==> src/rtl/ex_mem_stage_pkg.sv <==
// ex_mem_stage_pkg
//   Shared types for the EX/MEM pipeline stage of the RV32-APX core.
//   - EX_DATA_W       : default datapath width (ALU result / store data)
//   - ls_funct3_e     : load/store size+sign encodings carried in funct3
//   - ex_mem_entry_t  : one buffered ALU result with its memory controls
package ex_mem_stage_pkg;

    localparam int EX_DATA_W = 32;

    typedef enum logic [2:0] {
        F3_LB  = 3'd0,
        F3_LH  = 3'd1,
        F3_LW  = 3'd2,
        F3_LBU = 3'd4,
        F3_LHU = 3'd5
    } ls_funct3_e;

    typedef struct packed {
        logic [EX_DATA_W-1:0] result;
        logic [4:0]           rd;
        logic                 reg_write;
        logic                 mem_read;
        logic                 mem_write;
        logic [EX_DATA_W-1:0] store_data;
        logic [2:0]           funct3;
    } ex_mem_entry_t;

endpackage

==> src/rtl/ex_mem_fifo.sv <==
// ex_mem_fifo
//   Generic DEPTH-entry circular buffer with valid/ready on both sides and
//   a synchronous flush. Storage, write pointer and count are exported so
//   the owner can scan in-flight entries (e.g. for forwarding).
// Ports:
//   clk, reset_n          clock, async active-low reset
//   i_flush               drop everything at the next edge; blocks push/pop
//   i_valid/o_ready/i_data   write side (o_ready from registered count only)
//   o_valid/i_ready/o_data   read side (o_data holds last popped when empty)
//   o_mem, o_wr_ptr, o_count raw storage view for the owner
module ex_mem_fifo #(
    parameter int W     = 8,
    parameter int DEPTH = 2
) (
    input  logic                         clk,
    input  logic                         reset_n,
    input  logic                         i_flush,
    input  logic                         i_valid,
    output logic                         o_ready,
    input  logic [W-1:0]                 i_data,
    output logic                         o_valid,
    input  logic                         i_ready,
    output logic [W-1:0]                 o_data,
    output logic [DEPTH-1:0][W-1:0]      o_mem,
    output logic [$clog2(DEPTH)-1:0]     o_wr_ptr,
    output logic [$clog2(DEPTH):0]       o_count
);
    localparam int PW = $clog2(DEPTH);
    localparam int CW = PW + 1;

    logic [DEPTH-1:0][W-1:0] r_mem;
    logic [PW-1:0]           r_wr_ptr;
    logic [PW-1:0]           r_rd_ptr;
    logic [CW-1:0]           r_count;
    logic [W-1:0]            r_hold;
    logic                    w_push;
    logic                    w_pop;

    assign o_ready = (r_count != CW'(DEPTH));
    assign o_valid = (r_count != '0);
    assign w_push  = i_valid & o_ready & ~i_flush;
    assign w_pop   = o_valid & i_ready & ~i_flush;

    // When empty the head slot may be stale or overwritten by a later push,
    // so the last popped value is kept separately for a stable output.
    assign o_data   = o_valid ? r_mem[r_rd_ptr] : r_hold;
    assign o_mem    = r_mem;
    assign o_wr_ptr = r_wr_ptr;
    assign o_count  = r_count;

    always_ff @(posedge clk or negedge reset_n) begin
        if (!reset_n) begin
            r_mem    <= '0;
            r_wr_ptr <= '0;
            r_rd_ptr <= '0;
            r_count  <= '0;
            r_hold   <= '0;
        end else if (i_flush) begin
            r_wr_ptr <= '0;
            r_rd_ptr <= '0;
            r_count  <= '0;
        end else begin
            // DEPTH is a power of two, so pointers wrap by natural overflow.
            if (w_push) begin
                r_mem[r_wr_ptr] <= i_data;
                r_wr_ptr        <= r_wr_ptr + PW'(1);
            end
            if (w_pop) begin
                r_hold   <= r_mem[r_rd_ptr];
                r_rd_ptr <= r_rd_ptr + PW'(1);
            end
            case ({w_push, w_pop})
                2'b10:   r_count <= r_count + CW'(1);
                2'b01:   r_count <= r_count - CW'(1);
                default: ;
            endcase
        end
    end

endmodule

==> src/rtl/ex_mem_stage.sv <==
// ex_mem_stage
//   EX/MEM pipeline stage: buffers ALU results (with rd and memory controls)
//   in a small FIFO, hands them to MEM/WB over valid/ready, and reports the
//   youngest in-flight register writer for operand forwarding.
// Ports:
//   clk, reset_n                    clock, async active-low reset
//   in_valid/in_ready + fields      ALU-side handshake and entry fields
//   flush                           squash buffered and incoming entries
//   out_valid/out_ready + out_*     MEM-side handshake and head fields
//   fwd_valid/fwd_rd/fwd_data       youngest qualifying writer
//   load_hazard                     that writer is a load (fwd_data = address)
//   occupancy                       number of buffered entries
module ex_mem_stage
    import ex_mem_stage_pkg::*;
#(
    parameter int DATA_W = EX_DATA_W,
    parameter int DEPTH  = 2
) (
    input  logic                     clk,
    input  logic                     reset_n,
    input  logic                     in_valid,
    output logic                     in_ready,
    input  logic [DATA_W-1:0]        alu_result,
    input  logic [4:0]               rd_addr,
    input  logic                     reg_write,
    input  logic                     mem_read,
    input  logic                     mem_write,
    input  logic [DATA_W-1:0]        store_data,
    input  logic [2:0]               funct3,
    input  logic                     flush,
    output logic                     out_valid,
    input  logic                     out_ready,
    output logic [DATA_W-1:0]        out_result,
    output logic [4:0]               out_rd,
    output logic                     out_reg_write,
    output logic                     out_mem_read,
    output logic                     out_mem_write,
    output logic [DATA_W-1:0]        out_store_data,
    output logic [2:0]               out_funct3,
    output logic                     fwd_valid,
    output logic [4:0]               fwd_rd,
    output logic [DATA_W-1:0]        fwd_data,
    output logic                     load_hazard,
    output logic [$clog2(DEPTH):0]   occupancy
);
    localparam int PW = $clog2(DEPTH);
    localparam int CW = PW + 1;

    // Same layout as ex_mem_entry_t, sized by this instance's DATA_W.
    typedef struct packed {
        logic [DATA_W-1:0] result;
        logic [4:0]        rd;
        logic              reg_write;
        logic              mem_read;
        logic              mem_write;
        logic [DATA_W-1:0] store_data;
        logic [2:0]        funct3;
    } ent_t;

    localparam int EW = $bits(ent_t);

    ent_t                     w_in_ent;
    ent_t                     w_head;
    logic [DEPTH-1:0][EW-1:0] w_mem;
    logic [PW-1:0]            w_wr_ptr;
    logic [CW-1:0]            w_count;

    assign w_in_ent = '{result:     alu_result,
                        rd:         rd_addr,
                        reg_write:  reg_write,
                        mem_read:   mem_read,
                        mem_write:  mem_write,
                        store_data: store_data,
                        funct3:     funct3};

    ex_mem_fifo #(
        .W     (EW),
        .DEPTH (DEPTH)
    ) u_fifo (
        .clk      (clk),
        .reset_n  (reset_n),
        .i_flush  (flush),
        .i_valid  (in_valid),
        .o_ready  (in_ready),
        .i_data   (w_in_ent),
        .o_valid  (out_valid),
        .i_ready  (out_ready),
        .o_data   (w_head),
        .o_mem    (w_mem),
        .o_wr_ptr (w_wr_ptr),
        .o_count  (w_count)
    );

    assign out_result     = w_head.result;
    assign out_rd         = w_head.rd;
    assign out_reg_write  = w_head.reg_write;
    assign out_mem_read   = w_head.mem_read;
    assign out_mem_write  = w_head.mem_write;
    assign out_store_data = w_head.store_data;
    assign out_funct3     = w_head.funct3;
    assign occupancy      = w_count;

    // Forwarding scan: walk from the oldest live slot (wr_ptr-count) to the
    // youngest (wr_ptr-1); each later qualifying hit overrides an earlier
    // one, so the youngest qualifying writer wins. Age k is live iff k<=count.
    logic          w_fwd_hit;
    ent_t          w_fwd_ent;
    ent_t          w_cand;
    logic [PW-1:0] w_slot;

    always_comb begin
        w_fwd_hit = 1'b0;
        w_fwd_ent = '0;
        w_cand    = '0;
        w_slot    = '0;
        for (int k = DEPTH; k >= 1; k--) begin
            w_slot = w_wr_ptr - PW'(k);
            w_cand = w_mem[w_slot];
            if ((CW'(k) <= w_count) && w_cand.reg_write && (w_cand.rd != 5'd0)) begin
                w_fwd_hit = 1'b1;
                w_fwd_ent = w_cand;
            end
        end
    end

    assign fwd_valid   = w_fwd_hit;
    assign fwd_rd      = w_fwd_ent.rd;
    assign fwd_data    = w_fwd_ent.result;
    assign load_hazard = w_fwd_hit & w_fwd_ent.mem_read;

endmodule
==> config.mk <==
export PLATFORM = ihp-sg13g2
export DESIGN_NAME = ex_mem_stage
export DESIGN_NICKNAME = d
export VERILOG_FILES = /design/src/rtl/ex_mem_stage_pkg.sv /design/src/rtl/ex_mem_fifo.sv /design/src/rtl/ex_mem_stage.sv
export SDC_FILE = /design/constraint.sdc
export NUM_CORES = 1
export LEC_CHECK = 0
export ABC_AREA = 1
export BUFFER_PORTS_ARGS = -buffer_cell sg13g2_buf_1
export CORE_MARGIN = 17
export CORE_UTILIZATION = 39
export CTS_CLUSTER_DIAMETER = 150
export DETAILED_ROUTE_END_ITERATION = 8
export PLACE_DENSITY_LB_ADDON = 0.25
export SLEW_MARGIN = 15
export SYNTH_ARGS = -nofsm -noshare
export SYNTH_HDL_FRONTEND = slang
export SYNTH_HIERARCHICAL = 1
export SYNTH_SLANG_ARGS = --single-unit
==> constraint.sdc <==
create_clock -name clk -period 1 [get_ports clk]
set_input_delay 0.15 -clock clk [delete_from_list [all_inputs] [get_ports clk]]
set_output_delay 0.15 -clock clk [all_outputs]
set_load 0.005 [all_outputs]
==> ihp-sg13g2_excerpts/config.mk <==
# Some lines of ihp-sg13g2/config.mk
# The design's config.mk overrides what is set with ?=.
export DONT_USE_CELLS += \
sg13g2_lgcp_1 \
sg13g2_sighold \
sg13g2_slgcp_1 \
sg13g2_dfrbp_2
export CORE_MARGIN ?= 17.5
export PLACE_DENSITY ?= 0.65
export MIN_ROUTING_LAYER    ?= Metal2
export MAX_ROUTING_LAYER    ?= Metal5
==> ihp-sg13g2_excerpts/tech.lef <==
# Some lines of ihp-sg13g2/lef/sg13g2_tech.lef
LAYER Metal1
  TYPE ROUTING ;
  DIRECTION HORIZONTAL ;
  PITCH 0.42 ;
  WIDTH 0.16 ;
END Metal1
LAYER Metal2
  TYPE ROUTING ;
  DIRECTION VERTICAL ;
  PITCH 0.48 ;
  WIDTH 0.20 ;
END Metal2
LAYER Metal3
  TYPE ROUTING ;
  DIRECTION HORIZONTAL ;
  PITCH 0.42 ;
  WIDTH 0.20 ;
END Metal3
LAYER Metal4
  TYPE ROUTING ;
  DIRECTION VERTICAL ;
  PITCH 0.48 ;
  WIDTH 0.20 ;
END Metal4
LAYER Metal5
  TYPE ROUTING ;
  DIRECTION HORIZONTAL ;
  PITCH 0.42 ;
  WIDTH 0.20 ;
END Metal5
# Some lines of ihp-sg13g2/lef/sg13g2_stdcell.lef
SITE CoreSite
  CLASS CORE ;
  SIZE 0.48 BY 3.78 ;
END CoreSite
==> ihp-sg13g2_excerpts/setRC.tcl <==
# Some lines of ihp-sg13g2/setRC.tcl
# Resistance in kohm and capacitance in pF, per um of wire. Final timing uses extracted values instead.
set_layer_rc -layer Metal2 -resistance 2.53519E-03 -capacitance 1.69121E-04
set_layer_rc -layer Metal3 -resistance 1.54329E-03 -capacitance 1.82832E-04
set_layer_rc -layer Metal4 -resistance 6.31424E-04 -capacitance 1.66454E-04
set_layer_rc -layer Metal5 -resistance 6.84051E-04 -capacitance 8.57431E-05
set_wire_rc -signal -resistance 2.07259E-03 -capacitance 1.73072E-04
set_wire_rc -clock -resistance 2.48603E-03 -capacitance 1.44812E-04
==> ihp-sg13g2_excerpts/cells.lib <==
/* An excerpt, not the whole library; the values are those that the flow read. Cells: for some kinds
   of gate, the type with the most instances after synthesis (run 1). Some cells of the worst setup
   path after synthesis (run 1) are included. Delay tables are given for some arcs of that path, cut
   to the rows and columns near its slews and loads. Where several tables fit an arc's edges, the
   slowest sets its delay; tables that set no delay on this path are left out. Further tables are
   examples, with their first few index points only. Everything else is left out. */
/* ihp-sg13g2/lib/sg13g2_stdcell_typ_1p20V_25C.lib */
library (sg13g2_stdcell_typ_1p20V_25C) {
  delay_model : table_lookup;
  capacitive_load_unit (1,pf);
  leakage_power_unit : "1pW";
  time_unit : "1ns";
  voltage_unit : "1V";
  nom_temperature : 25;
  nom_voltage : 1.2;
  operating_conditions (sg13g2_stdcell_typ_1p20V_25C) {
    process : 1;
    temperature : 25;
    voltage : 1.2;
  }
  power_lut_template (POWER_7x7ds1) {
    variable_1 : input_transition_time;
    variable_2 : total_output_net_capacitance;
  }
  lu_table_template (TIMING_DELAY_7x7ds1) {
    variable_1 : input_net_transition;
    variable_2 : total_output_net_capacitance;
  }
  power_lut_template (passive_POWER_7x1ds1) {
    variable_1 : input_transition_time;
  }
  cell (sg13g2_a21oi_1) {
    area : 9.072;
    pin (Y) {
      direction : "output";
      function : "!((A1*A2)+B1)";
      timing () {
        related_pin : "B1";
        timing_sense : negative_unate;
        timing_type : combinational;
        when : "(A1 * !A2)";
        cell_rise (TIMING_DELAY_7x7ds1) {
          index_1 ("0.0186, 0.0966");
          index_2 ("0.001, 0.0234");
          values ( \
            "0.0442518, 0.177882", \
            "0.0714742, 0.213119" \
          );
        }
      }
    }
    pin (A1) {
      direction : "input";
      capacitance : 0.00301392;
    }
    pin (A2) {
      direction : "input";
      capacitance : 0.00304949;
    }
    pin (B1) {
      direction : "input";
      capacitance : 0.00287829;
    }
  }
  cell (sg13g2_buf_8) {
    area : 23.5872;
    pin (X) {
      direction : "output";
      function : "A";
      timing () {
        related_pin : "A";
        timing_sense : positive_unate;
        timing_type : combinational;
        cell_rise (TIMING_DELAY_7x7ds1) {
          index_1 ("0.0186, 0.0966");
          index_2 ("0.001, 0.1872, 0.312");
          values ( \
            "0.0558704, 0.128711, 0.172578", \
            "0.0936785, 0.167695, 0.211413" \
          );
        }
      }
    }
    pin (A) {
      direction : "input";
      capacitance : 0.00856578;
    }
  }
  cell (sg13g2_dfrbpq_1) {
    area : 48.9888;
    cell_leakage_power : 510.516;
    pin (Q) {
      direction : "output";
      function : "IQ";
      timing () {
        related_pin : "CLK";
        timing_sense : non_unate;
        timing_type : rising_edge;
        cell_fall (TIMING_DELAY_7x7ds1) {
          index_1 ("0.0186, 0.0966");
          index_2 ("0.001, 0.0234");
          values ( \
            "0.154285, 0.209118", \
            "0.191894, 0.246853" \
          );
        }
      }
    }
    pin (CLK) {
      direction : "input";
      capacitance : 0.00276968;
      internal_power () {
        rise_power (passive_POWER_7x1ds1) {
          index_1 ("0.0186, 0.0966");
          values ( \
            "0.0110468, 0.0106605" \
          );
        }
      }
    }
    pin (D) {
      direction : "input";
      capacitance : 0.00141962;
    }
    pin (RESET_B) {
      direction : "input";
      capacitance : 0.00508666;
    }
    ff (IQ,IQN) {
      clear : "RESET_B'";
      clocked_on : "CLK";
      next_state : "D";
    }
  }
  cell (sg13g2_inv_1) {
    area : 5.4432;
    cell_leakage_power : 63.0032;
    pin (Y) {
      direction : "output";
      function : "!(A)";
    }
    pin (A) {
      direction : "input";
      capacitance : 0.00286745;
    }
  }
  cell (sg13g2_nand2_1) {
    area : 7.2576;
    cell_leakage_power : 81.2456;
    pin (Y) {
      direction : "output";
      function : "!(A*B)";
      timing () {
        related_pin : "B";
        timing_sense : negative_unate;
        timing_type : combinational;
        cell_fall (TIMING_DELAY_7x7ds1) {
          index_1 ("0.0966, 0.174, 0.3294");
          index_2 ("0.001, 0.0234, 0.039");
          values ( \
            "0.0596944, 0.16506, 0.229528", \
            "0.0739712, 0.196359, 0.264002", \
            "0.0923331, 0.247586, 0.323694" \
          );
        }
      }
    }
    pin (A) {
      direction : "input";
      capacitance : 0.00288593;
    }
    pin (B) {
      direction : "input";
      capacitance : 0.00297812;
    }
  }
  cell (sg13g2_nor2b_1) {
    area : 9.072;
    pin (Y) {
      direction : "output";
      function : "!(A+!B_N)";
      timing () {
        related_pin : "A";
        timing_sense : negative_unate;
        timing_type : combinational;
        cell_rise (TIMING_DELAY_7x7ds1) {
          index_1 ("0.0186, 0.0966, 0.174");
          index_2 ("0.001, 0.0234");
          values ( \
            "0.035322, 0.168088", \
            "0.0582541, 0.20336", \
            "0.0706163, 0.236802" \
          );
        }
      }
    }
    pin (A) {
      direction : "input";
      capacitance : 0.00292348;
    }
    pin (B_N) {
      direction : "input";
      capacitance : 0.00226593;
    }
  }
  cell (sg13g2_nor3_1) {
    area : 9.072;
    pin (Y) {
      direction : "output";
      function : "!(A+B+C)";
      timing () {
        related_pin : "C";
        timing_sense : negative_unate;
        timing_type : combinational;
        cell_fall (TIMING_DELAY_7x7ds1) {
          index_1 ("0.0186, 0.0966");
          index_2 ("0.001, 0.0234, 0.039");
          values ( \
            "0.0238641, 0.073307, 0.106512", \
            "0.0474234, 0.119443, 0.155677" \
          );
        }
      }
    }
    pin (A) {
      direction : "input";
      capacitance : 0.00301098;
    }
    pin (B) {
      direction : "input";
      capacitance : 0.00302226;
    }
    pin (C) {
      direction : "input";
      capacitance : 0.00289876;
    }
  }
  cell (sg13g2_o21ai_1) {
    area : 9.072;
    cell_leakage_power : 126.64;
    pin (Y) {
      direction : "output";
      function : "!((A1+A2)*B1)";
      timing () {
        related_pin : "A1";
        timing_sense : negative_unate;
        timing_type : combinational;
        cell_rise (TIMING_DELAY_7x7ds1) {
          index_1 ("0.0186, 0.0966");
          index_2 ("0.001, 0.0234");
          values ( \
            "0.0668415, 0.223627", \
            "0.0953483, 0.256032" \
          );
        }
      }
      internal_power () {
        related_pin : "B1";
        rise_power (POWER_7x7ds1) {
          index_1 ("0.0186, 0.0966, 0.174");
          index_2 ("0.001, 0.0234, 0.039");
          values ( \
            "0.00172614, 0.00224959, 0.00224182", \
            "0.00156982, 0.00200902, 0.00204874", \
            "0.00172095, 0.00186158, 0.00200056" \
          );
        }
      }
    }
    pin (A1) {
      direction : "input";
      capacitance : 0.00337155;
    }
    pin (A2) {
      direction : "input";
      capacitance : 0.0033406;
    }
    pin (B1) {
      direction : "input";
      capacitance : 0.00320963;
    }
  }
}
# After elaboration in Yosys (flattened, before gate mapping)
# Index checks and enable logic that the tools add are counted.
[totals] register_bits=229 out_inout_bits=118
[classes] add_sub_neg=5 magnitude_cmp=6 eq_ne=3 n_mux=20 bitwise_logic=6 reduce_logical=13
[op_table] cell="$mux W75" n=10
[op_table] cell="$bwmux W150" n=1
[op_table] cell="$demux W75 S1" n=1
[op_table] cell="$reduce_bool A5 Y1" n=2
[op_table] cell="$lt A1 B2 Y1 const B" n=3
[op_table] cell="$mux W1" n=6
[op_table] cell="$reduce_bool A2 Y1" n=3
[op_table] cell="$and A1 B1 Y1" n=5
[op_table] cell="$logic_and A1 B1 Y1" n=5
[op_table] cell="$pmux W2 S2" n=1
[op_table] cell="$reduce_and A2 Y1" n=2
[op_table] cell="$reduce_bool A3 Y1" n=1
[op_table] cell="$add A1 B1 Y1 const B" n=2
[op_table] cell="$add A2 B1 Y2 const B" n=1
[op_table] cell="$eq A2 B1 Y1 const B" n=1
[op_table] cell="$eq A2 B2 Y1 const B" n=1
[op_table] cell="$le A1 B2 Y1 const A" n=1
[op_table] cell="$le A2 B2 Y1 const A" n=1
[op_table] cell="$mux W2" n=1
[op_table] cell="$ne A2 B2 Y1 const B" n=1
[op_table] cell="$sub A2 B1 Y2 const B" n=1
[op_table] cell="$ge A1 B1 Y1 const B" n=1
[op_table] cell="$not A1 Y1" n=1
[op_table] cell="$sub A1 B1 Y1 const B" n=1

# Depth between registers and ports, before layout
# Gate-level depths: netlist (run 1).
[logic_depth] ltp_word=7 mapped_depth=11

# Cells and area by module
# Netlist (run 1), hierarchy kept.
[by_module_without_submodules] mod="ex_mem_fifo" instances=1 cells_each=1163 area_per_inst_um2=19666.3
[by_module_without_submodules] mod="ex_mem_stage" instances=1 cells_each=363 area_per_inst_um2=3091.7

# Worst setup path before layout (run 1)
# No wires, ideal clock.
[synth_path] kind="register -> output" startpoint="register u_fifo.r_wr_ptr (netlist: u_fifo/o_wr_ptr)" endpoint="output fwd_data[10]" arrival_ns=0.948 path_slack_ns=-0.098 path_stages_with_launch=10 path_cell_list="dfrbpq_1 > buf_8 > buf_8 > o21ai_1 > nand2_1 > nor2b_1 > buf_4 > buf_8 > nor3_1 > a21oi_1"
[synth_between] elab_chain_cells=6 elab_cells_between_ends=13
[synth_lines] item="start, declared" line="ex_mem_fifo.sv:32" rtl="logic [PW-1:0] r_wr_ptr;"
[synth_lines] item="start signal, assigned" line="ex_mem_fifo.sv:66" rtl="r_wr_ptr <= r_wr_ptr + PW'(1);"
[synth_lines] item="$sub A1 B1 Y1 or $mux W75 (tied branches)" line="ex_mem_stage.sv:117, ex_mem_stage.sv:118"
[synth_lines] item="$mux W75 (implied by the code)" line="ex_mem_stage.sv:118" rtl="w_cand = w_mem[w_slot];"
[synth_lines] item="$mux W75 (implied by the code) (tied with other cells)" line="ex_mem_stage.sv:118"
[synth_lines] item="$reduce_bool A5 Y1 or $logic_and A1 B1 Y1 (tied branches)" line="ex_mem_stage.sv:119" rtl="if ((CW'(k) <= w_count) && w_cand.reg_write && (w_cand.rd != 5'd0)) begin"
[synth_lines] item="$logic_and A1 B1 Y1 or $mux W75 (tied branches)" line="ex_mem_stage.sv:119"
[synth_lines] item="$mux W75 *" line="ex_mem_stage.sv:119"
[synth_lines] item="end, declared" line="ex_mem_stage.sv:42" rtl="output logic [DATA_W-1:0] fwd_data,"
# Every way passes the cells marked *; elsewhere a longest branch is shown, timed or not. The select of a mux whose other input is x is not followed.

# Worst setup path after layout (run 1)
[layout_path] startpoint="register u_fifo.r_wr_ptr (netlist: u_fifo/o_wr_ptr)" endpoint="output fwd_rd[3]"
[layout_between] elab_chain_cells=6 elab_cells_between_ends=13
[layout_lines] item="$sub A1 B1 Y1 or $mux W75 (tied branches)" line="ex_mem_stage.sv:117, ex_mem_stage.sv:118"
[layout_lines] item="$mux W75 (implied by the code)" line="ex_mem_stage.sv:118"
[layout_lines] item="$mux W75 (implied by the code) (tied with other cells)" line="ex_mem_stage.sv:118"
[layout_lines] item="$reduce_bool A5 Y1 or $logic_and A1 B1 Y1 (tied branches)" line="ex_mem_stage.sv:119"
[layout_lines] item="$logic_and A1 B1 Y1 or $mux W75 (tied branches)" line="ex_mem_stage.sv:119"
[layout_lines] item="$mux W75 *" line="ex_mem_stage.sv:119"
[layout_lines] item="end, declared" line="ex_mem_stage.sv:41" rtl="output logic [4:0] fwd_rd,"
# Marked as above.

# Use of the excerpt's cells after synthesis (run 1)
[synth_cell_usage] lib_cell="nand2_1" n=329 area_um2=2387.8
[synth_cell_usage] lib_cell="o21ai_1" n=302 area_um2=2739.7
[synth_cell_usage] lib_cell="dfrbpq_1" n=229 area_um2=11218.4
[synth_cell_usage] lib_cell="inv_1" n=191 area_um2=1039.7
[synth_cell_usage] lib_cell="a21oi_1" n=110 area_um2=997.9
[synth_cell_usage] lib_cell="nor3_1" n=34 area_um2=308.4
[synth_cell_usage] lib_cell="buf_8" n=30 area_um2=707.6
[synth_cell_usage] lib_cell="nor2b_1" n=4 area_um2=36.3
[synth_cell_usage] lib_cell="other types (19)" n=297 area_um2=3322.1
[synth_cell_usage] lib_cell="total" n=1526 area_um2=22758.0

# Slew, load and delay along the worst setup path after synthesis (run 1)
# No wires, ideal clock.
[synth_path_start] kind="register -> output" launch_clk_at_ns=0.0000
[synth_path_arcs] lib_cell="dfrbpq_1" arc="CLK->Q" edges="rise->fall" in_slew_ns=0.0000 load_pF=0.0193 cell_delay_ns=0.1901
[synth_path_arcs] lib_cell="buf_8" arc="A->X" edges="fall->fall" in_slew_ns=0.0670 load_pF=0.0348 cell_delay_ns=0.0981
[synth_path_arcs] lib_cell="buf_8" arc="A->X" edges="fall->fall" in_slew_ns=0.0300 load_pF=0.0287 cell_delay_ns=0.0783
[synth_path_arcs] lib_cell="o21ai_1" arc="A1->Y" edges="fall->rise" in_slew_ns=0.0266 load_pF=0.0097 cell_delay_ns=0.1307
[synth_path_arcs] lib_cell="nand2_1" arc="B->Y" edges="rise->fall" in_slew_ns=0.1330 load_pF=0.0028 cell_delay_ns=0.0758
[synth_path_arcs] lib_cell="nor2b_1" arc="A->Y" edges="fall->rise" in_slew_ns=0.0423 load_pF=0.0039 cell_delay_ns=0.0597
[synth_path_arcs] lib_cell="buf_4" arc="A->X" edges="rise->rise" in_slew_ns=0.0551 load_pF=0.0408 cell_delay_ns=0.1231
[synth_path_arcs] lib_cell="buf_8" arc="A->X" edges="rise->rise" in_slew_ns=0.0579 load_pF=0.0298 cell_delay_ns=0.0863
[synth_path_arcs] lib_cell="nor3_1" arc="C->Y" edges="rise->fall" in_slew_ns=0.0300 load_pF=0.0028 cell_delay_ns=0.0316
[synth_path_arcs] lib_cell="a21oi_1" arc="B1->Y" edges="fall->rise" in_slew_ns=0.0349 load_pF=0.0050 cell_delay_ns=0.0741
[synth_path_end] arrival_ns=0.9476 t_required_ns=0.8500 path_slack_ns=-0.0976

==> impl_results.md, run 1 <==
* Seq/Total Area, Yosys at 49.29%
* Syn Area/Cell at 14.91 sq um
* TritonCTS clock tree: done
* Post-synthesis simple-gate area fraction at 16.65%
* Antenna violations before repair at 0
* Fin nets at 2110
* Overall routing resource usage at 8.597%
* Post-Route Setup TNS at -87.08 ns
* Inst Count DP at 1952
* R2r endpoint: u_fifo/o_mem[68]$_DFFE_PN0P_
* Root Driver: buf_8
* Worst-Skew Late Latency at 0.30 ns
* First-pass GRT wire length at 78.08 mm
* Pin count of the biggest net entering global routing at 9
* DRT iter0 DRCs at 516
* Pre-CTS WS at -0.3673 ns
* Routed wl Metal3 at 22.73 mm
* Relative slew slack at 91.25%
* Reg2reg start: u_fifo/o_count[0]$_DFFE_PN0P_
* Syn nets at 1606
* Yosys reg bits at 229
* Final setup vio count at 344
* Hold path cells at 3
* Worst setup path class: reg -> out
* Metal2 WL at 27.18 mm
* Most frequent cells in the layout: 320 x nand2_1, 302 x o21ai_1, 280 x buf_1
* Hold_sp: store_data[5]
* Power consumption at 41.74 mW
* Pins over their fanout limit at 0
* Period utilization at 158.5%
* R2R Setup Slk at -0.31 ns
* Crit path max-delay cell type: dfrbpq_2
* Layout Utilization at 54.89%
* Die Wd at 275.6 um
* PortBufs at 197
* Synth top area share at 49.29%
* Post-synthesis cell type count at 27
* Post-layout min period at 1.585 ns
* Static leakage at 1902 nW
* Num CTS Buffers at 38
* XOR/XNOR share of the synthesized area at 0.06378%
* Antenna viol nets, final at 0
* Synth warnings at 4
* Final Worst Setup Slack at -0.5853 ns
* Hold Vio Cnt, Final at 0
* Clk buf depth at 3
* Area of the core at 57380 sq um
* Worst path arrival time at 1.44 ns
* Top area cells in the synthesized netlist: dfrbpq_1 49%, o21ai_1 12%, nand2_1 10%
* Die footprint at 75940 sq um
* Vias in the first global route at 11.95k
* Largest family of logic cells by synthesized area: simple AND/OR/NAND/NOR gates
* R2R depth at 13
* Grt total ovfl at 0
* # Max-Cap Violations at 0
* F_max at 630.8 MHz
* CTS sink cnt at 229
* Status: complete, but fails checks
* Crit-path cells: buf_8 -> o21ai_1 -> nor2_2 -> nor2b_2 -> buf_2 -> nor2_2 -> nand2_1 -> o21ai_1 -> buf_1
* Worst clock skew at 0.01064 ns
* Commonest non-fill, non-tap cell in the layout: nand2_1
* Fill count at 3137
* Effective utilization at floorplan at 39.66%
* Setup crit end kind: primary output
* Peak VDD IR at 0.05069 V
* N_diodes at 0
* WHS Endpoint: u_fifo/o_mem[8]$_DFFE_PN0P_
* RSZ-0062 raised after global routing: yes
* Metal4 WL at 1.068 mm
* Cell Count, Final, Fillers Out at 2032
* Mapped cell area at 22760 sq um
* # DRC at 0
* Chip Height at 275.6 um
* Gpl congestion at 0.5221
* Top fanout value on the critical path at 8
* Total wire length at 50.99 mm
* Area leader, netlist: dfrbpq_1
* Via/cell ratio at 5.644
* Area Growth Syn to Fin at 38.40%
* # IOs at 198
* Pwr dens at 1325 nW/um^2
* Hold Crit Class: in -> reg
* DR pass1 iterations at 5
* Mux cell area share after synthesis at 5.979%
* Violated checks: setup timing
* Htree depth at 3
* CP Launch Type: flop
* Worst-path clk slew at 0.03 ns
* Worst path max stage delay at 0.22 ns
* Rows at 63
* Cell count after synthesis at 1526
* CP Data Required Time at 0.85 ns
* Complex-gate fraction of the synthesized area at 16.65%
* Share of layout cells above drive strength 1 at 21.95%
* Vias at 11.47k
* WL per Instance at 25.09 um
* Slew @ Worst Pin at 0.2193 ns
* DP HPWL at 39.44 mm
* Tapcells at 0
* Final Max Slew Viols at 0
==> state kept, by name, indices dropped and copies added (netlist names) <==
signal	flops
u_fifo/o_wr_ptr	1
u_fifo/r_rd_ptr	1
u_fifo/o_mem	150
u_fifo/r_hold	75
u_fifo/o_count	2
==> metrics by stage <==
step           hold WS, ns  instance area [sq um]
4_1_cts            0.01063                  29640
3_5_place_dp        0.2794                  27260
3_3_place_gp        0.2749                  27260
2_1_floorplan       0.2470                  22790
6_report           0.04256                  31500
5_1_grt           0.006131                  31500
==> worst max-delay path by stage <==
stage                                startpoint           end  depth (start not counted)
floorplan           u_fifo/o_wr_ptr$_DFFE_PN0P_  fwd_data[10]                          9
global placement    u_fifo/o_wr_ptr$_DFFE_PN0P_     fwd_rd[4]                          9
detailed placement  u_fifo/o_wr_ptr$_DFFE_PN0P_     fwd_rd[4]                          9
CTS                 u_fifo/o_wr_ptr$_DFFE_PN0P_     fwd_rd[0]                         12
global route        u_fifo/o_wr_ptr$_DFFE_PN0P_  fwd_data[11]                         11
finish              u_fifo/o_wr_ptr$_DFFE_PN0P_     fwd_rd[3]                          9
==> where the power goes <==
part / total, mW / switching (mW) / internal (mW)
Clock: 8.15 / 2.78 / 5.37
Combinational: 14.9 / 6.82 / 8.11
Sequential: 18.6 / 1.28 / 17.4
Total: 41.7 / 10.9 / 30.9
==> cell families (layout without fill, tap and decap cells) <==
kind of cell / after synthesis / count (layout)
compound gates: 416 / 416
xor+xnor: 1 / 1
buf+inv: 308 / 814
flops: 229 / 229
simple gates: 497 / 497
mux: 75 / 75
==> layer usage <==
layer	part of all wire [%]	vias to the layer above	GRT usage, %
Metal3	45	174	14.07
Metal4	2.1	2	0.1532
Metal1	-	6145	-
Metal5	0.025	-	0
Metal2	53	5147	20.86
==> synthesized netlist by cell type, drive strengths merged <==
| cell | n |
|---|---|
| a21o | 2 |
| a21oi | 111 |
| a22oi | 1 |
| and2 | 1 |
| buf | 115 |
| dfrbpq | 229 |
| inv | 193 |
| mux2 | 75 |
| nand2 | 332 |
| nand2b | 4 |
| nand3 | 35 |
| nand4 | 3 |
| nor2 | 83 |
| nor2b | 4 |
| nor3 | 35 |
| o21ai | 302 |
| xor2 | 1 |
==> cell type report <==
type                            count  area, sq um  area share, %
Timing Repair Buffer              579         8109          25.74
Clock buffer                       42         1687          5.357
Inverter                          193         1071          3.399
Sequential cell                   229        11230          35.64
Multi-Input combinational cell    989         9406          29.86
==> worst max-delay path, delay by kind of cell (launching register included) <==
kind                   cells  cell delay [ns]
and+or+nand+nor            4             0.39
buffers and inverters      3             0.30
DFF                        1             0.22
AOI/OAI and AO/OA          2             0.22
==> repair_timing <==
item                       4_1_cts  5_1_grt
cloned                           0        0
setup buffers                   20       23
resized for setup               95      225
hold buffers                     0        0
pin swaps                       13       25
setup endpoints to repair      342      345
No activity file was read; power rests on OpenSTA's default activity.
==> run 2: changes to the inputs <==
==> constraint.sdc (replaced) <==
create_clock -name clk -period 1.78 [get_ports clk]
set_input_delay 0.267 -clock clk [delete_from_list [all_inputs] [get_ports clk]]
set_output_delay 0.267 -clock clk [all_outputs]
set_load 0.005 [all_outputs]
==> run 2 against run 1 <==
Net effect:
- the run now ends clean
- final cell count down 5.7%
- count of clock-buffer cells in the layout did not move
- sequential share of layout area up 5.7 points
- flip-flop and latch count unchanged
- routed wire length down 4.0%
==> impl_results.md, run 2 (same netlist as run 1, synthesis figures left out) <==
* Total wire length at 48.96 mm
* Area Growth Syn to Fin at 19.27%
* Max FFs per register at 150
* Rows at 63
* Worst setup path class: reg -> out
* N_diodes at 0
* Status: finished, final reports clean
* Area of the core at 57380 sq um
* Pins over their fanout limit at 0
* Commonest non-fill, non-tap cell in the layout: buf_1
* Root Driver: buf_8
* Static leakage at 2041 nW
* R2R depth at 6
* Hold Vio Cnt, Final at 0
* Fin nets at 1995
* Hold_buf cts at 0
* DRT iter0 DRCs at 414
* Via/cell ratio at 5.787
* First-pass GRT wire length at 74.86 mm
* Final Worst Setup Slack at 0.05483 ns
* DP HPWL at 38.58 mm
* Crit-path cells: buf_8 -> buf_8 -> nand2_1 -> o21ai_1 -> nor2_1 -> nor2b_2 -> buf_2 -> buf_8 -> buf_2 -> nor3_1 -> a21oi_1 -> buf_2
* DR pass1 iterations at 4
* Post-layout min period at 1.725 ns
* Die Wd at 275.6 um
* Die footprint at 75940 sq um
* Hold Crit Class: in -> reg
* Hold_sp: store_data[25]
* # IOs at 198
* CTS sink cnt at 229
* Relative slew slack at 86.15%
* WL per Instance at 25.54 um
* Critical Path Start: u_fifo/o_wr_ptr$_DFFE_PN0P_
* Overall routing resource usage at 8.268%
* Vias in the first global route at 11.42k
* Reg2reg start: u_fifo/o_wr_ptr$_DFFE_PN0P_
* Worst clock skew at 0.008579 ns
* Chip Height at 275.6 um
* Peak VDD IR at 0.01466 V
* Layout Utilization at 47.30%
* Antenna viol nets, final at 0
* PortBufs at 197
* Stages on the worst setup path at 12
* Crit path max-delay cell type: dfrbpq_2
* Post-Route Setup TNS at 0 ns
* Setup crit end kind: primary output
* Pwr dens at 779.4 nW/um^2
* # Max-Cap Violations at 0
* Antenna violations before repair at 0
* Worst-path clk slew at 0.03 ns
* Htree depth at 3
* Final Max Slew Viols at 0
* Gpl congestion at 0.5141
* TritonCTS clock tree: done
* Num CTS Buffers at 38
* CP Launch Type: flop
* Period utilization at 96.92%
* Worst-Skew Late Latency at 0.29 ns
* Bufs and invs on worst path at 6
* RSZ-0062 raised after global routing: yes
* Hold path cells at 3
* Grt total ovfl at 0
* Vias at 11.09k
* Top fanout value on the critical path at 8
* Worst path max stage delay at 0.19 ns
* F_max at 579.7 MHz
* Tapcells at 0
* CP Data Required Time at 1.51 ns
* Pre-CTS WS at 0.007389 ns
* Effective utilization at floorplan at 39.66%
* Share of layout cells above drive strength 1 at 10.12%
* Clk buf depth at 3
* # DRC at 0
* Final setup vio count at 0
* Most frequent cells in the layout: 350 x buf_1, 325 x nand2_1, 302 x o21ai_1
* Top delay family on crit path: buffers and inverters
* Slew @ Worst Pin at 0.3472 ns
* Worst path arrival time at 1.46 ns
* Pin count of the biggest net entering global routing at 9
## run 2: cell types whose count changed in the layout (fill, tap and decap cells not counted), sizes merged
cell / before / now
buf: 621 / 506
## run 2: worst min-delay path, delay by kind of cell
family,cells,cell delay (ns)
buffers and inverters,2,0.09
AO/OA/AOI/OAI,1,0.05
## run 2: metal layers
layer | vias to the layer above | track usage [%] | routed length (um)
Metal2 | 5068 | 19.59 | 25480
Metal5 | - | 0 | 14
Metal4 | 2 | 0.1022 | 733
Metal1 | 5900 | - | -
Metal3 | 124 | 13.94 | 22730
## run 2: final timing paths
path                                            endpoint  slack (ns)
max in group asynchronous   u_fifo/o_mem[81]$_DFFE_PN0P_        0.92
max                                         fwd_data[25]        0.05
min                         u_fifo/o_mem[28]$_DFFE_PN0P_        0.16
max reg2reg                u_fifo/o_mem[136]$_DFFE_PN0P_        0.40
min in group asynchronous  u_fifo/r_hold[30]$_DFFE_PN0P_        0.33
min reg2reg                 u_fifo/o_mem[92]$_DFFE_PN0P_        0.29
## run 2: cell type report
class                           count  area, sq um
Fill cell                        3445        30240
Sequential cell                   229        11220
Multi-Input combinational cell    989         9077
Timing Repair Buffer              464         4095
Clock buffer                       42         1687
Inverter                          193         1060
## run 2: repair_timing
item                                   in CTS  in global routing
setup buffers                               7                 18
pin swaps                                   5                  9
gates resized for setup                    48                 63
endpoints found under the hold margin       0                  0
gates cloned                                0                  0
setup endpoints to repair                  47                 69
## run 2: metrics by stage
step                area [sq um]  hold WS [ns]  instances  power [mW]
finish                     27140        0.1577       1917       21.16
CTS                        26680        0.1223       1900       21.07
floorplan                  22760        0.2680       1526       14.14
global placement           24750        0.2759       1849       16.19
detailed placement         24770        0.2817       1851       16.30
global route               27140        0.1284       1917       22.35
## run 2: power breakdown
group	switching (mW)	internal [mW]
combinational	3.35	2.73
sequential	0.737	9.76
clock	1.56	3.02
==> run 3: changes to the inputs <==
--- a/config.mk
+++ b/config.mk
@@ -8,10 +8,12 @@
 export ABC_AREA = 1
 export BUFFER_PORTS_ARGS = -buffer_cell sg13g2_buf_1
 export CORE_MARGIN = 17
-export CORE_UTILIZATION = 39
+export CORE_UTILIZATION = 50
 export CTS_CLUSTER_DIAMETER = 150
 export DETAILED_ROUTE_END_ITERATION = 8
+export HOLD_SLACK_MARGIN = 0.05
 export PLACE_DENSITY_LB_ADDON = 0.25
+export REMOVE_ABC_BUFFERS = 1
 export SLEW_MARGIN = 15
 export SYNTH_ARGS = -nofsm -noshare
 export SYNTH_HDL_FRONTEND = slang
==> run 3 against run 2 <==
Net effect:
- the run now ends with setup timing unresolved
- count of clock-buffer cells in the layout stayed put
- clock skew barely moved
- non-clock buffer count grew 5
- total power grew 1.2%
- routed wire length rose by 1.5%
- flip-flop and latch count unchanged
- final cell count up 0.26%
- sequential share of layout area down 0.58 points
- setup slack got worse by 0.070 ns
- combinational power rose by 3.9%
==> impl_results.md, run 3 (same netlist as run 1, synthesis figures left out) <==
* Total wire length at 49.69 mm
* Metal3 Resource Use GR at 17.06%
* Vias at 11.38k
* Clk buf depth at 3
* Htree depth at 3
* Slew @ Worst Pin at 0.2561 ns
* Grt total ovfl at 0
* Num CTS Buffers at 38
* Chip Height at 247.3 um
* Hold Crit Class: in -> reg
* Final setup vio count at 2
* Final Max Slew Viols at 0
* GR Util Metal2 at 25.52%
* Pwr dens at 777.4 nW/um^2
* CTS sink cnt at 229
* Inst Count DP at 1862
* First-pass GRT wire length at 76.41 mm
* Pins over their fanout limit at 0
* Antenna viol nets, final at 0
* # DRC at 0
* Die Wd at 247.3 um
* Area of the core at 44210 sq um
* Violated checks: setup timing
* Clk pwr share at 21.4%
* R2R depth at 9
* Most Used Layer, Global Route: Metal2
* Crit path max-delay cell type: dfrbpq_2
* Vias in the first global route at 11.56k
* Peak VDD IR at 0.01700 V
* Most frequent cells in the layout: 337 x buf_1, 323 x nand2_1, 302 x o21ai_1
* RSZ-0062 raised after global routing: yes
* Antenna violations before repair at 0
* TritonCTS clock tree: done
* Metal4 Resource Use GR at 0%
* Power consumption at 21.40 mW
* WL per Instance at 25.85 um
* Worst path arrival time at 1.53 ns
* Static leakage at 1214 nW
* Die footprint at 61180 sq um
* Commonest non-fill, non-tap cell in the layout: buf_1
* Flop pwr share at 49.1%
* Gpl congestion at 0.5247
* Root Driver: buf_8
* Worst clock skew at 0.008885 ns
* Max FFs per register at 150
* Hold path cells at 3
* Combinational fraction of design power at 29.5%
* CP Data Required Time at 1.51 ns
* Final Worst Setup Slack at -0.01539 ns
* # IOs at 198
* Top fanout value on the critical path at 8
* Worst-Skew Late Latency at 0.30 ns
* Crit-path cells: buf_8 -> buf_16 -> o21ai_1 -> nor2_2 -> nor2b_2 -> buf_8 -> nor2_2 -> nand2_1 -> o21ai_1 -> buf_1
* Fin nets at 2000
* Relative slew slack at 89.79%
* Period utilization at 100.9%
* Hold Vio Cnt, Final at 0
* Effective utilization at floorplan at 51.48%
* Share of layout cells above drive strength 1 at 11.91%
* Setup crit end kind: primary output
* N_diodes at 0
* CP Launch Type: flop
* Via/cell ratio at 5.920
* PortBufs at 197
* Worst path max stage delay at 0.19 ns
* Overall routing resource usage at 10.43%
* Status: complete, but fails checks
* Rows at 55
* Fill count at 2341
* Switch Pwr at 5.796 mW
* Cell Count, Final, Fillers Out at 1922
* Post-layout min period at 1.795 ns
* Pin count of the biggest net entering global routing at 9
* Switching share of power at 27.09%
* # Max-Cap Violations at 0
* DRT iter0 DRCs at 708
* Worst setup path class: reg -> out
* DR pass1 iterations at 5
* P_int at 15.60 mW
* F_max at 557.0 MHz
* Tapcells at 0
* Area Growth Syn to Fin at 20.95%
* Worst-path clk slew at 0.03 ns
* DP HPWL at 38.12 mm
## run 3: through the flow
stage	setup TNS (ns)	cell area (sq um)	utilization, %	worst slack [ns]	hold slack (ns)
global placement	0	24850	56.22	0.1569	0.2780
floorplan	-430.30	21230	-	-1.897	0.2680
detailed placement	-0.1226	24870	56.27	-0.02391	0.2811
finish	-0.02239	27530	62.27	-0.01539	0.1540
CTS	-0.009863	26880	60.81	-0.005207	0.1302
global route	-1.883	27530	62.27	-0.1170	0.1244
## run 3: timing repair
action                                  in CTS  in global routing
resized for setup                           48                105
hold endpoints to repair                     0                  0
pin swaps                                    6                 15
hold buffers                                 0                  0
endpoints found under the setup margin      50                 49
setup buffers                                9                  9
## run 3: final cells by class
type	count	area, sq um	share of cell area (%)
Clock buffer	42	1687	6.130
Inverter	193	1071	3.889
Timing Repair Buffer	469	4355	15.82
Sequential cell	229	11220	40.77
Multi-Input combinational cell	989	9192	33.39
## run 3: metal layers
layer	wire length (um)	part of all wire (%)	vias up
Metal2	26280	53	5228
Metal1	-	-	5914
Metal5	12	0.024	-
Metal4	1154	2.3	5
Metal3	22240	45	231
## run 3: path summary, 6_finish.rpt
path / startpoint / to / slack, ns
max: u_fifo/o_wr_ptr$_DFFE_PN0P_ / fwd_rd[4] / -0.02
max in group asynchronous: reset_n / u_fifo/o_count[0]$_DFFE_PN0P_ / 0.82
min: store_data[17] / u_fifo/o_mem[20]$_DFFE_PN0P_ / 0.15
min in group asynchronous: reset_n / u_fifo/r_hold[5]$_DFFE_PN0P_ / 0.27
max reg2reg: u_fifo/o_wr_ptr$_DFFE_PN0P_ / u_fifo/o_mem[80]$_DFFE_PN0P_ / 0.25
min reg2reg: u_fifo/o_mem[76]$_DFFE_PN0P_ / u_fifo/o_mem[76]$_DFFE_PN0P_ / 0.29
## run 3: power by group through the flow
stage	Sequential [mW]	Clock, mW	Combinational (mW)
after CTS	10.5	4.61	6.01
final	10.5	4.58	6.32
after global routing	10.7	4.80	7.07
after floorplan	10.4	0	3.51
after detailed placement	10.6	0	5.79
after global placement	10.5	0	5.66
## run 3: critical path, delay by kind of cell (launching register included)
family	cells	cell delay (ns)
buffers and inverters	4	0.38
AO/OA/AOI/OAI	2	0.23
AND/OR/NAND/NOR	4	0.44
flip-flops	1	0.19
